===== src/rtl/pixel_riscv_soc_pkg.sv =====
// Shared SoC types for the instruction bus: decoded slave IDs, decoder state and
// router defaults.
package pixel_riscv_soc_pkg;

  typedef enum logic [1:0] {
    NONE     = 2'd0,
    BOOT_ROM = 2'd1,
    CODE_RAM = 2'd2
  } instr_bus_slave_t;

  typedef struct packed {
    logic [31:0]      fetch_addr;
    instr_bus_slave_t requested_slave;
  } instr_bus_state_t;

  localparam int unsigned INSTR_BUS_MAX_OUTSTANDING = 2;
  localparam logic [31:0] INSTR_BUS_ERR_RDATA       = 32'h0000_0000;

  function automatic logic is_mapped(instr_bus_slave_t s);
    return (s == BOOT_ROM) || (s == CODE_RAM);
  endfunction

endpackage


===== src/rtl/instr_bus_id_fifo.sv =====
// In-order FIFO of slave IDs for in-flight instruction fetches.
// Pushes while full and pops while empty are ignored.
module instr_bus_id_fifo
  import pixel_riscv_soc_pkg::*;
#(
  parameter int unsigned Depth = 2
) (
  input  logic             clk,
  input  logic             rst,
  input  logic             push,
  input  instr_bus_slave_t push_id,
  input  logic             pop,
  output instr_bus_slave_t head,
  output logic             full,
  output logic             empty
);

  localparam int unsigned PtrW = (Depth > 1) ? $clog2(Depth) : 1;
  localparam int unsigned CntW = $clog2(Depth + 1);

  typedef logic [PtrW-1:0] ptr_t;
  typedef logic [CntW-1:0] cnt_t;

  localparam ptr_t LastPtr = ptr_t'(Depth - 1);
  localparam cnt_t FullCnt = cnt_t'(Depth);

  instr_bus_slave_t mem_q [Depth];
  instr_bus_slave_t mem_d [Depth];
  ptr_t             wr_ptr_q, wr_ptr_d;
  ptr_t             rd_ptr_q, rd_ptr_d;
  cnt_t             count_q, count_d;
  logic             push_en, pop_en;

  function automatic ptr_t ptr_inc(ptr_t p);
    return (p == LastPtr) ? '0 : p + ptr_t'(1);
  endfunction

  assign full    = (count_q == FullCnt);
  assign empty   = (count_q == '0);
  assign head    = mem_q[rd_ptr_q];
  assign push_en = push & ~full;
  assign pop_en  = pop & ~empty;

  always_comb begin
    mem_d    = mem_q;
    wr_ptr_d = wr_ptr_q;
    rd_ptr_d = rd_ptr_q;
    count_d  = count_q;
    if (push_en) begin
      mem_d[wr_ptr_q] = push_id;
      wr_ptr_d        = ptr_inc(wr_ptr_q);
    end
    if (pop_en) begin
      rd_ptr_d = ptr_inc(rd_ptr_q);
    end
    unique case ({push_en, pop_en})
      2'b10:   count_d = count_q + cnt_t'(1);
      2'b01:   count_d = count_q - cnt_t'(1);
      default: count_d = count_q;
    endcase
  end

  always_ff @(posedge clk) begin
    if (rst) begin
      for (int i = 0; i < Depth; i++) begin
        mem_q[i] <= NONE;
      end
      wr_ptr_q <= '0;
      rd_ptr_q <= '0;
      count_q  <= '0;
    end else begin
      mem_q    <= mem_d;
      wr_ptr_q <= wr_ptr_d;
      rd_ptr_q <= rd_ptr_d;
      count_q  <= count_d;
    end
  end

endmodule


===== src/rtl/instr_bus_response_router.sv =====
// Gates core fetches to boot ROM / code RAM, tracks them in order and steers responses
// back; unmapped fetches are answered locally with an error one cycle after grant.
module instr_bus_response_router
  import pixel_riscv_soc_pkg::*;
#(
  parameter int unsigned MAX_OUTSTANDING = INSTR_BUS_MAX_OUTSTANDING,
  parameter logic [31:0] ERR_RDATA       = INSTR_BUS_ERR_RDATA
) (
  input  logic             clk,
  input  logic             rst,
  input  instr_bus_state_t instr_bus_state,
  input  logic             core_req,
  output logic             core_gnt,
  output logic             core_rvalid,
  output logic [31:0]      core_rdata,
  output logic             core_err,
  output logic             rom_req,
  input  logic             rom_gnt,
  input  logic             rom_rvalid,
  input  logic [31:0]      rom_rdata,
  output logic             ram_req,
  input  logic             ram_gnt,
  input  logic             ram_rvalid,
  input  logic [31:0]      ram_rdata,
  output logic             protocol_error
);

  instr_bus_slave_t sel;
  instr_bus_slave_t head;
  logic             full, empty;
  logic             push;
  logic             rom_expected, ram_expected;
  logic             unexpected;
  logic             protocol_error_q, protocol_error_d;
  logic             unused_state;

  assign sel          = instr_bus_state.requested_slave;
  assign unused_state = ^instr_bus_state.fetch_addr;

  // Request gating and grant return; no grant while full, even if a pop is under way.
  always_comb begin
    rom_req  = 1'b0;
    ram_req  = 1'b0;
    core_gnt = 1'b0;
    if (!full) begin
      case (sel)
        BOOT_ROM: begin
          rom_req  = core_req;
          core_gnt = rom_gnt;
        end
        CODE_RAM: begin
          ram_req  = core_req;
          core_gnt = ram_gnt;
        end
        NONE:     core_gnt = core_req;
        default:  core_gnt = 1'b0;
      endcase
    end
  end

  assign push = core_req & core_gnt;

  always_comb begin
    core_rvalid  = 1'b0;
    core_rdata   = '0;
    core_err     = 1'b0;
    rom_expected = 1'b0;
    ram_expected = 1'b0;
    if (!empty) begin
      case (head)
        BOOT_ROM: begin
          rom_expected = 1'b1;
          core_rvalid  = rom_rvalid;
          core_rdata   = rom_rvalid ? rom_rdata : '0;
        end
        CODE_RAM: begin
          ram_expected = 1'b1;
          core_rvalid  = ram_rvalid;
          core_rdata   = ram_rvalid ? ram_rdata : '0;
        end
        default: begin
          core_rvalid = 1'b1;
          core_rdata  = ERR_RDATA;
          core_err    = 1'b1;
        end
      endcase
    end
  end

  // A response from a slave not at the head is dropped and flagged until reset.
  assign unexpected       = (rom_rvalid & ~rom_expected) | (ram_rvalid & ~ram_expected);
  assign protocol_error_d = protocol_error_q | unexpected;
  assign protocol_error   = protocol_error_q;

  always_ff @(posedge clk) begin
    if (rst) begin
      protocol_error_q <= 1'b0;
    end else begin
      protocol_error_q <= protocol_error_d;
    end
  end

  instr_bus_id_fifo #(
    .Depth (MAX_OUTSTANDING)
  ) u_id_fifo (
    .clk     (clk),
    .rst     (rst),
    .push    (push),
    .push_id (sel),
    .pop     (core_rvalid),
    .head    (head),
    .full    (full),
    .empty   (empty)
  );

endmodule


===== config.mk =====
export PLATFORM = asap7
export DESIGN_NAME = instr_bus_response_router
export DESIGN_NICKNAME = d
export VERILOG_FILES = /design/src/rtl/pixel_riscv_soc_pkg.sv /design/src/rtl/instr_bus_id_fifo.sv /design/src/rtl/instr_bus_response_router.sv
export SDC_FILE = /design/constraint.sdc
export NUM_CORES = 1
export LEC_CHECK = 0
export BUFFER_PORTS_ARGS = -buffer_cell BUFx3_ASAP7_75t_R
export CAP_MARGIN = 20
export CORE_ASPECT_RATIO = 0.7
export CORE_MARGIN = 1
export CORE_UTILIZATION = 37
export CORNER = BC
export CTS_CLUSTER_SIZE = 24
export DETAILED_ROUTE_END_ITERATION = 10
export PLACE_DENSITY = 0.91
export SYNTH_ARGS = -nofsm -noshare
export SYNTH_HDL_FRONTEND = slang
export SYNTH_SLANG_ARGS = --single-unit
export TNS_END_PERCENT = 10

===== constraint.sdc =====
# times in ps, capacitances in fF
create_clock -name clk -period 209 [get_ports clk]
set_input_delay 20.9 -clock clk [delete_from_list [all_inputs] [get_ports clk]]
set_output_delay 20.9 -clock clk [all_outputs]
set_load 0.5 [all_outputs]

===== asap7_excerpts/config.mk =====
# From asap7/config.mk (excerpt)
# A value set with ?= is a default, which the design's own settings replace.
export DONT_USE_CELLS          = *x1p*_ASAP7* *xp*_ASAP7*
export DONT_USE_CELLS          += SDF* ICG*
export IO_PLACER_H             ?= M4
export IO_PLACER_V             ?= M5
export PLACE_DENSITY ?= 0.60
export MIN_ROUTING_LAYER       ?= M2
export MIN_CLK_ROUTING_LAYER   ?= M4
export MAX_ROUTING_LAYER       ?= M7

===== asap7_excerpts/tech.lef =====
# From asap7/lef/asap7_tech_1x_201209.lef (excerpt)
LAYER M2
  TYPE ROUTING ;
  DIRECTION HORIZONTAL ;
  WIDTH 0.018 ;
  PITCH 0.045 0.036 ;
END M2
LAYER M3
  TYPE ROUTING ;
  DIRECTION VERTICAL ;
  PITCH 0.036 ;
  WIDTH 0.018 ;
END M3
LAYER M4
  TYPE ROUTING ;
  DIRECTION HORIZONTAL ;
  PITCH 0.048 ;
  WIDTH 0.024 ;
END M4
LAYER M5
  TYPE ROUTING ;
  DIRECTION VERTICAL ;
  PITCH 0.048 ;
  WIDTH 0.024 ;
END M5
LAYER M6
  TYPE ROUTING ;
  DIRECTION HORIZONTAL ;
  PITCH 0.064 ;
  WIDTH 0.032 ;
END M6
LAYER M7
  TYPE ROUTING ;
  DIRECTION VERTICAL ;
  PITCH 0.064 ;
  WIDTH 0.032 ;
  TYPE ROUTING ;
  DIRECTION VERTICAL ;
END M7
# From asap7/lef/asap7sc7p5t_28_R_1x_220121a.lef (excerpt)
SITE asap7sc7p5t
  CLASS CORE ;
  SIZE 0.054 BY 0.270 ;
END asap7sc7p5t

===== asap7_excerpts/setRC.tcl =====
# From asap7/setRC.tcl (excerpt)
# Resistance in kohm and capacitance in fF, per um of wire. Final timing uses extracted values instead.
set_layer_rc -layer M2 -resistance 4.62311E-02 -capacitance 1.84542E-01
set_layer_rc -layer M3 -resistance 3.63251E-02 -capacitance 1.53955E-01
set_layer_rc -layer M4 -resistance 2.03083E-02 -capacitance 1.89434E-01
set_layer_rc -layer M5 -resistance 1.93005E-02 -capacitance 1.71593E-01
set_layer_rc -layer M6 -resistance 1.18619E-02 -capacitance 1.76146E-01
set_layer_rc -layer M7 -resistance 1.25311E-02 -capacitance 1.47030E-01
set_wire_rc -signal -resistance 3.23151E-02 -capacitance 1.73323E-01
set_wire_rc -clock -resistance 5.13971E-02 -capacitance 1.44549E-01

===== asap7_excerpts/cells.lib =====
/* Excerpt of the cell library that the flow read, with its values unchanged. Cells: for some kinds
   of gate, the type with the most total area after synthesis. Some cells of the worst setup path
   after synthesis are included. Some of that path's arcs have their delay table, with only the
   index points near the path's slews and loads. Where several tables fit an arc's edges, the
   slowest sets its delay; tables that set no delay on this path are left out. Units and nominal
   conditions, the same in each file, are given once. Other cells, attributes and tables are
   omitted. */
/* asap7/lib/NLDM/asap7sc7p5t_AO_RVT_FF_nldm_211120.lib.gz */
library (asap7sc7p5t_AO_RVT_FF_nldm_211120) {
  delay_model : table_lookup;
  capacitive_load_unit (1,ff);
  leakage_power_unit : "1pW";
  time_unit : "1ps";
  voltage_unit : "1V";
  nom_temperature : 0;
  nom_voltage : 0.77;
  operating_conditions (PVT_0P77V_0C) {
    process : 1;
    temperature : 0;
    voltage : 0.77;
  }
  lu_table_template (delay_template_7x7_x1) {
    variable_1 : input_net_transition;
    variable_2 : total_output_net_capacitance;
  }
  cell (AO32x1_ASAP7_75t_R) {
    area : 0.11664;
    leakage_power () {
      value : 81.0493;
    }
    pin (Y) {
      direction : output;
      function : "(A1 * A2 * A3) + (B1 * B2)";
      timing () {
        related_pin : "B1";
        timing_sense : positive_unate;
        timing_type : combinational;
        when : "(A1 * A2 * !A3 * B2)";
        cell_fall (delay_template_7x7_x1) {
          index_1 ("5, 10, 20");
          index_2 ("0.72, 1.44");
          values ( \
            "20.4311, 22.8672", \
            "21.7358, 24.1981", \
            "24.8288, 27.2882" \
          );
        }
      }
    }
    pin (A1) {
      direction : input;
      capacitance : 0.555933;
    }
    pin (A2) {
      direction : input;
      capacitance : 0.469737;
    }
    pin (A3) {
      direction : input;
      capacitance : 0.517448;
    }
    pin (B1) {
      direction : input;
      capacitance : 0.485909;
    }
    pin (B2) {
      direction : input;
      capacitance : 0.443089;
    }
  }
  cell (AO32x2_ASAP7_75t_R) {
    area : 0.13122;
    pin (Y) {
      direction : output;
      function : "(A1 * A2 * A3) + (B1 * B2)";
      timing () {
        related_pin : "B1";
        timing_sense : positive_unate;
        timing_type : combinational;
        when : "(A1 * A2 * !A3 * B2)";
        cell_fall (delay_template_7x7_x1) {
          index_1 ("5, 10");
          index_2 ("1.44, 2.88");
          values ( \
            "25.5169, 28.3927", \
            "26.8453, 29.7192" \
          );
        }
      }
    }
    pin (A1) {
      direction : input;
      capacitance : 0.561922;
    }
    pin (A2) {
      direction : input;
      capacitance : 0.469544;
    }
    pin (A3) {
      direction : input;
      capacitance : 0.517215;
    }
    pin (B1) {
      direction : input;
      capacitance : 0.487359;
    }
    pin (B2) {
      direction : input;
      capacitance : 0.443631;
    }
  }
}
/* asap7/lib/NLDM/asap7sc7p5t_INVBUF_RVT_FF_nldm_220122.lib.gz */
library (asap7sc7p5t_INVBUF_RVT_FF_nldm_211120) {
  lu_table_template (delay_template_7x7_x1) {
    variable_1 : input_net_transition;
    variable_2 : total_output_net_capacitance;
  }
  cell (BUFx2_ASAP7_75t_R) {
    area : 0.0729;
    pin (Y) {
      direction : output;
      function : "A";
      timing () {
        related_pin : "A";
        timing_sense : positive_unate;
        timing_type : combinational;
        cell_fall (delay_template_7x7_x1) {
          index_1 ("5, 10, 20");
          index_2 ("2.88, 5.76");
          values ( \
            "15.6055, 19.421", \
            "17.2451, 21.0313", \
            "20.3794, 24.1683" \
          );
        }
      }
    }
    pin (A) {
      direction : input;
      capacitance : 0.577042;
    }
  }
}
/* asap7/lib/NLDM/asap7sc7p5t_SIMPLE_RVT_FF_nldm_211120.lib.gz */
library (asap7sc7p5t_SIMPLE_RVT_FF_nldm_250407) {
  lu_table_template (delay_template_7x7) {
    variable_1 : input_net_transition;
    variable_2 : total_output_net_capacitance;
  }
  cell (AND2x2_ASAP7_75t_R) {
    area : 0.08748;
    cell_leakage_power : 91.3895;
    leakage_power () {
      value : 91.3895;
    }
    pin (Y) {
      direction : output;
      function : "(A * B)";
      timing () {
        related_pin : "A";
        timing_sense : positive_unate;
        timing_type : combinational;
        cell_fall (delay_template_7x7) {
          index_1 ("20, 40");
          index_2 ("1.44, 2.88, 5.76");
          values ( \
            "19.8157, 22.0731, 25.917", \
            "25.0816, 27.4386, 31.3662" \
          );
        }
      }
    }
    pin (A) {
      direction : input;
      capacitance : 0.565527;
    }
    pin (B) {
      direction : input;
      capacitance : 0.577011;
    }
  }
}
/* asap7/lib/NLDM/asap7sc7p5t_SEQ_RVT_FF_nldm_220123.lib */
library (asap7sc7p5t_SEQ_RVT_FF_nldm_220123) {
  lu_table_template (delay_template_7x7) {
    variable_1 : input_net_transition;
    variable_2 : total_output_net_capacitance;
  }
  cell (DFFHQNx1_ASAP7_75t_R) {
    area : 0.2916;
    leakage_power () {
      value : 150.698;
    }
    pin (QN) {
      direction : output;
      function : "IQN";
      timing () {
        related_pin : "CLK";
        timing_sense : non_unate;
        timing_type : rising_edge;
        cell_fall (delay_template_7x7) {
          index_1 ("5, 10, 20");
          index_2 ("1.44, 2.88, 5.76");
          values ( \
            "35.789, 41.5655, 50.4255", \
            "37.3171, 43.095, 51.954", \
            "40.0331, 45.8049, 54.6668" \
          );
        }
      }
    }
    pin (CLK) {
      direction : input;
      capacitance : 0.52201;
    }
    pin (D) {
      direction : input;
      capacitance : 0.62135;
    }
    ff (IQN,IQNN) {
      clocked_on : "CLK";
      next_state : "!D";
    }
  }
}

After elaboration in Yosys (flattened, before gate mapping)
Cells that the tools add are included.
{ "word_totals": {"in_bits": 105, "wordCells": 65, "reg_bits": 9, "out_inout_bits": 38} }
{ "classes": {"n_reduce_logical": 5, "n_bitwise": 13, "mux": 27, "n_lt_le_gt_ge": 3, "eq_ne": 7, "addsub": 4} }
{ "ops": {"columns": ["op", "n"], "rows": [
  ["$mux W32", 3],
  ["$pmux W32 S2", 1],
  ["$mux W1", 14],
  ["$eq A2 B2 Y1 const B", 4],
  ["$mux W2", 4],
  ["$eq A2 B1 Y1 const B", 3],
  ["$and A1 B1 Y1", 5],
  ["$bwmux W4", 1],
  ["$ge A2 B2 Y1 const B", 2],
  ["$logic_not A2 Y1", 2],
  ["$not A1 Y1", 4],
  ["$not A1 Y2", 2],
  ["$pmux W2 S2", 1],
  ["$pmux W1 S3", 1],
  ["$add A1 B1 Y1 const B", 2],
  ["$add A2 B1 Y2 const B", 1],
  ["$demux W2 S1", 1],
  ["$lt A2 B1 Y1 const B", 1],
  ["$or A1 B1 Y1", 2],
  ["$pmux W1 S2", 1],
  ["$reduce_bool A2 Y1", 1],
  ["$reduce_or A2 Y1", 1],
  ["$sub A2 B1 Y2 const B", 1],
  ["$logic_and A1 B1 Y1", 1]
]} }

Longest topological paths before layout
{ "logic_depth": {"depth_word": 11, "ltp_mapped": 7, "depth_no_buf": 5} }

By module
Synthesis repeated with hierarchy kept, for this count alone.
{ "unflattened": {"cells_unflattened": 195, "hier_area_um2": 20.835} }
{ "modules_own_cells": {"columns": ["mod", "seq_area_each_um2", "cells_per_inst", "n_inst", "area_each_um2"], "rows": [
  ["instr_bus_response_router", 0.292, 147, 1, 14.653],
  ["instr_bus_id_fifo", 2.333, 48, 1, 6.182]
]} }

Least setup slack after synthesis
Ideal clock, no wire load.
{ "synth_path": {"path_kind": "reg2out", "from": "register u_id_fifo.rd_ptr_q", "to": "output core_rdata[0]", "arrival_ps": 161.7, "path_stages_with_launch": 7, "path_slack_ps": 26.4, "required_time_ps": 188.1, "n_path_buf": 1, "path_cell_list": "DFFHQNx1 -> AND2x2 -> AO32x2 -> AND2x2 -> BUFx2 -> AO32x1 -> AND2x2"} }
{ "synth_between": {"elab_chain_cells": 7, "word_cells_on_any_way": 8, "classes_between": "2 x eq/ne; 5 x mux; 1 x bitwise"} }
{ "synth_rtl": {"columns": ["element", "line_no", "text"], "rows": [
  ["start, declared", "instr_bus_id_fifo.sv:30", "ptr_t rd_ptr_q, rd_ptr_d;"],
  ["start signal, assigned", "instr_bus_id_fifo.sv:74", "rd_ptr_q <= rd_ptr_d;"],
  ["$not A1 Y2 (implied by the code) (*)", "instr_bus_id_fifo.sv:40", "assign head = mem_q[rd_ptr_q];"],
  ["$mux W2 (implied by the code) (*) (3 in a row)", "instr_bus_id_fifo.sv:40", null],
  ["$eq A2 B2 Y1 / $eq A2 B1 Y1 (equally long branches)", "instr_bus_response_router.sv:70", "case (head)"],
  ["$pmux W32 S2 (*)", "instr_bus_response_router.sv:70", null],
  ["$mux W32 (*)", "instr_bus_response_router.sv:69", "if (!empty) begin"],
  ["end, declared", "instr_bus_response_router.sv:15", "output logic [31:0] core_rdata,"]
]} }
Every way passes the cells marked *; elsewhere a longest branch is shown, timed or not. The select of a mux whose other input is x is not followed.

Final worst setup path
{ "layout_path": {"from": "register u_id_fifo.rd_ptr_q", "to": "output core_rdata[20]"} }
Same word-level chain as after synthesis.

Cells and area after synthesis, for the excerpt's cell types
{ "synth_cell_usage": {"columns": ["cell_type", "n", "total_area_um2"], "rows": [
  ["AO32x1", 33, 3.849],
  ["AND2x2", 36, 3.149],
  ["DFFHQNx1", 9, 2.624],
  ["BUFx2", 12, 0.875],
  ["AO32x2", 1, 0.131],
  ["types not in the excerpt (17)", 63, 5.759],
  ["total", 154, 16.388]
]} }

Slew, load and delay along the worst setup path after synthesis
Ideal clock, no wire load.
{ "synth_path_start": {"path_kind": "reg2out", "launch_clk_at_ps": 0.0} }
{ "synth_arcs": {"columns": ["cell_type", "pins", "edge_in_out", "in_slew_ps", "load_fF", "cell_delay_ps"], "rows": [
  ["DFFHQNx1", "CLK->QN", "rise->fall", 0.0, 2.88, 40.0],
  ["AND2x2", "A->Y", "fall->fall", 24.8, 0.49, 19.6],
  ["AO32x2", "B1->Y", "fall->fall", 5.5, 2.31, 27.4],
  ["AND2x2", "B->Y", "fall->fall", 12.8, 2.70, 18.4],
  ["BUFx2", "A->Y", "fall->fall", 10.3, 4.86, 19.9],
  ["AO32x1", "B1->Y", "fall->fall", 15.1, 0.58, 22.8],
  ["AND2x2", "B->Y", "fall->fall", 8.1, 0.50, 13.5]
]} }
{ "synth_capture": {"arrival_ps": 161.7, "required_time_ps": 188.1, "path_slack_ps": 26.4} }

==> impl_summary.txt <==
----------------------------------------------------
[Yosys]
  Top cells by count, synth ... 36 x AND2x2, 33 x AO32x1, 17 x INVx1, 12 x BUFx2
  Biggest area consumer among synthesized cells ... AO32x1
  Largest cells by area after synthesis ... AO32x1 23%, AND2x2 19%, DFFHQNx1 16%, BUFx2 5.3%, NAND2x1 4.8%
  Count of state elements after synthesis ... 9
  Total nets after synthesis ... between 200 and 300
  Synthesized area per cell ... 0.1064 µm²
  Register area share after synthesis ... 16.01%
  Main synth FF type ... DFFHQNx1
  Area share of fa/ha/maj cells after synthesis ... 0%
  Unique masters post-synth ... 22
  Count of warnings emitted by yosys ... 1
  Area share of xor/xnor cells in the synthesized design ... under 10%
  Combinational family with the most area after synthesis ... compound AO/OA/AOI/OAI gates
  Fraction of synthesis flops using an asynchronous set or reset pin ... 0%
  Synthesized netlist cell count ... approximately 150
  Simple-gate share of the synthesized area ... a little under a third
  Fraction of the mapped netlist area in compound gates ... 39.41%
  Most frequent cell after synthesis ... AND2x2
  Fraction of synthesized cell area taken by the top area cell type ... between 20% and 30%
  Area of the mapped netlist ... between 15 and 20 µm²

[Layout]
  Area growth from synthesis to final layout ... 71.35%
  Register cell area after layout ... ~2.6 µm²
  Non-filler instance count after layout ... roughly 310
  Final design area excluding fillers ... 28.08 µm²
  Fill cell total of the finished layout ... approximately 240
  # nets final ... about 370
  Multi-input gate area ... 11.91 µm²
  Final Util ... 65.96%
  Share of layout cells above drive strength 1 ... approximately 65%
  Ant. Diodes ... 0

[Place]
  Port bufs ... 110
  Dpl cell area ... 26.94 µm²
  Gp weighted congestion ... roughly 0.53
  Hpwl dp ... approximately 450 µm
  Number of cells after detailed placement ... 300

[Critical path]
  R2R setup slack ... approximately 19 ps
  Crit Path Category ... reg -> out
  Critical path startpoint category ... flop
  Maximum cell stage delay along the critical path ... about 42 ps
  Number of cells on the worst reg-to-reg path ... 6
  Count of buffering cells on the critical path with inverters included ... 3
  CP delay by family, top ... compound AO/OA/AOI/OAI gates
  Worst flop-to-flop path startpoint ... u_id_fifo.rd_ptr_q$_SDFFE_PP0P_
  Maximum net fanout on the critical path ... 16
  Slowest cell on the critical path ... DFFHQNx1
  Type of destination of the critical path ... primary output
  Critical path data arrival time ... 199 ps
  Critical path, cell by cell ... BUFx3 -> NOR2x1 -> AO32x1 -> BUFx6f -> AO32x1 -> AND2x2 -> BUFx3
  Reg2reg end ... u_id_fifo.count_q[1]$_SDFFE_PP0P_
  Worst path required time ... between 150 and 200 ps

[Die]
  Std-Cell Core Area ... 42.57 µm²
  Starting density of the core ... about two fifths
  Area enclosed by the die boundary ... ~75 µm²
  Number of rows created at floorplan ... 20
  Vertical die dimension ... between 7 and 8 µm
  Boundary Pins ... 143
  Die extent in x ... between 9 and 10 µm

[Detailed routing]
  Wirelength per Cell ... roughly 1.8 µm
  Number of design rule violations left after detail routing ... 0
  Vias per cell ... 6.558
  DRC marker count from the first detailed-route iteration ... 80
  Via count ... around 2000
  Count of TritonRoute iterations in the first routing pass ... 3
  Count of nets left with antenna violations after detail routing ... 0
  Post-Route WL ... approximately 560 µm

[STA]
  Worst slew margin relative to its limit ... between 80% and 90%
  Transition time at the pin with the least slew margin ... about 61 ps
  Final critical path time including I/O delays and setup ... approximately 220 ps
  Setup clock skew after layout ... 1.982 ps
  Maximum frequency from static timing analysis ... about 4600 MHz
  Tcrit/Tclk final ... 105.1%
  Accumulated negative setup slack ... -293.8 ps
  Number of endpoints with negative hold slack in the final report ... 0
  Max Transition Viols Final ... 0
  Unrepaired setup endpoints after global routing ... yes
  Final critical-path setup slack ... -10.72 ps
  # setup viols final ... 34

[Hold path]
  Destination of the worst hold path ... protocol_error$_SDFF_PP0_
  Start point of the worst hold path ... rst
  Min-Delay Path Depth ... 3
  Hold crit path type ... in -> reg

[Pwr]
  P_leak ... a little over 20 nW
  Part of the power in the clock network ... roughly a fifth
  Logic gate share of total power ... between 50% and 60%
  Internal power of the cells ... ~0.25 mW
  Switching pwr ... around 0.12 mW
  Pwr per Cell Area ... roughly 13000 nW/µm²
  Maximum vdd ir drop ... 0.003933 V
  Post-layout power ... ~0.38 mW
  Sw Share ... roughly a third
  Share of power burned in registers ... 23.0%

[GRT]
  Overall global routing resource usage ... a little under 9%
  Largest net degree at the start of global routing ... 35
  Final global-route overflow total ... 0
  Number of global-route vias before repair ... between 1500 and 2000
  First-pass GRT wire length ... between 800 and 900 µm

[Clock tree]
  Sink Count ... 9
  Clock-pin transition on the worst setup and hold timing paths ... approximately 15 ps
  Number of buffers on the longest clock path ... 2
  Worst skew pair latency ... around 29 ps
  Inserted Clock Buffers ... 3
  Clock tree root buffer cell ... BUFx2
  Max H-tree Level ... 1
  CTS tree ... done

[Status]
  Failing checks ... negative setup slack
  Result of the run ... finished, violations left

[Run]
  Max-cap viol count ... 0

----------------------------------------------------
## registers in the layout (all words and copies together) (netlist names)
signal and count:
u_id_fifo.count_q 2, u_id_fifo.mem_q 4, u_id_fifo.wr_ptr_q 1, u_id_fifo.rd_ptr_q 1, protocol_error 1
## worst max-delay path by stage
stage	startpoint	endpoint	slack [ps]	cells past startpoint
2_1_floorplan	u_id_fifo.rd_ptr_q$_SDFFE_PP0P_	core_rdata[0]	26	6
5_1_grt	u_id_fifo.rd_ptr_q$_SDFFE_PP0P_	core_rdata[19]	-16	7
6_report	u_id_fifo.rd_ptr_q$_SDFFE_PP0P_	core_rdata[20]	-11	7
3_3_place_gp	u_id_fifo.rd_ptr_q$_SDFFE_PP0P_	core_rdata[18]	12	7
3_5_place_dp	u_id_fifo.rd_ptr_q$_SDFFE_PP0P_	core_rdata[19]	11	7
4_1_cts	u_id_fifo.rd_ptr_q$_SDFFE_PP0P_	core_rdata[19]	-10	7
## power groups by stage
stage               Combinational, mW  Sequential [mW]  Clock, mW
finish                          0.214           0.0863     0.0755
global route                    0.223           0.0868     0.0780
CTS                             0.215           0.0863     0.0755
detailed placement              0.202           0.0893          0
global placement                0.200           0.0893          0
floorplan                       0.132           0.0888          0
## worst reg2reg max path, stage delays in order, from the launching register on
cell and delay [ps]:
DFFHQNx1 41, AND2x2 18, AO32x2 27, BUFx3 15, AO221x1 40, AND4x1 22
OR3x2 23
## layout by cell type, fill, tap and decap left out, drive strengths merged
cell type	count
BUF	128
AND2	36
AO32	34
INV	17
NAND2	9
DFFHQN	9
OA211	5
AND3	5
AO21	5
OR3	4
NOR2	3
AO221	2
OAI21	2
AO211	2
AOI21	2
AND4	2
OA21	1
AO22	1
XNOR2	1
## cells by family after synthesis
kind of cell              count (synthesis)
DFF                                       9
AOI/OAI and AO/OA                        54
and+or+nand+nor                          59
buffers and inverters                    31
xor gates and xnor gates                  1
## per-stage QoR
stage | hold slack (ps) | setup WS [ps]
4_1_cts | 10.72 | -9.606
3_3_place_gp | 30.50 | 12.02
6_report | 10.85 | -10.72
3_5_place_dp | 30.75 | 10.82
2_1_floorplan | 17.28 | 26.43
5_1_grt | 10.28 | -15.75
## routing by layer
layer  global-route usage [%]  wire length (µm)  vias up
M4                      2.857                87       53
M7                          0                 0        -
M1                          -                 -      804
M6                          0                 0        0
M5                      3.837                44        0
M3                      16.12               229      187
M2                      20.00               197      976
## layout make-up
class                           count  area share [%]
Clock buffer                        4           1.610
Multi-Input combinational cell    114           42.42
Timing Repair Buffer              124           39.82
Tap cell                           40           4.154
Sequential cell                     9           9.346
Inverter                           17           2.648
## repair_timing
action,in CTS,in global routing
hold endpoints to repair,1,0
cloned,1,0
hold buffers,1,0
pin swaps,12,12
setup buffers,2,0
gates resized for setup,12,0
setup endpoints to repair,34,34
No activity file was read; power rests on OpenSTA's default activity.
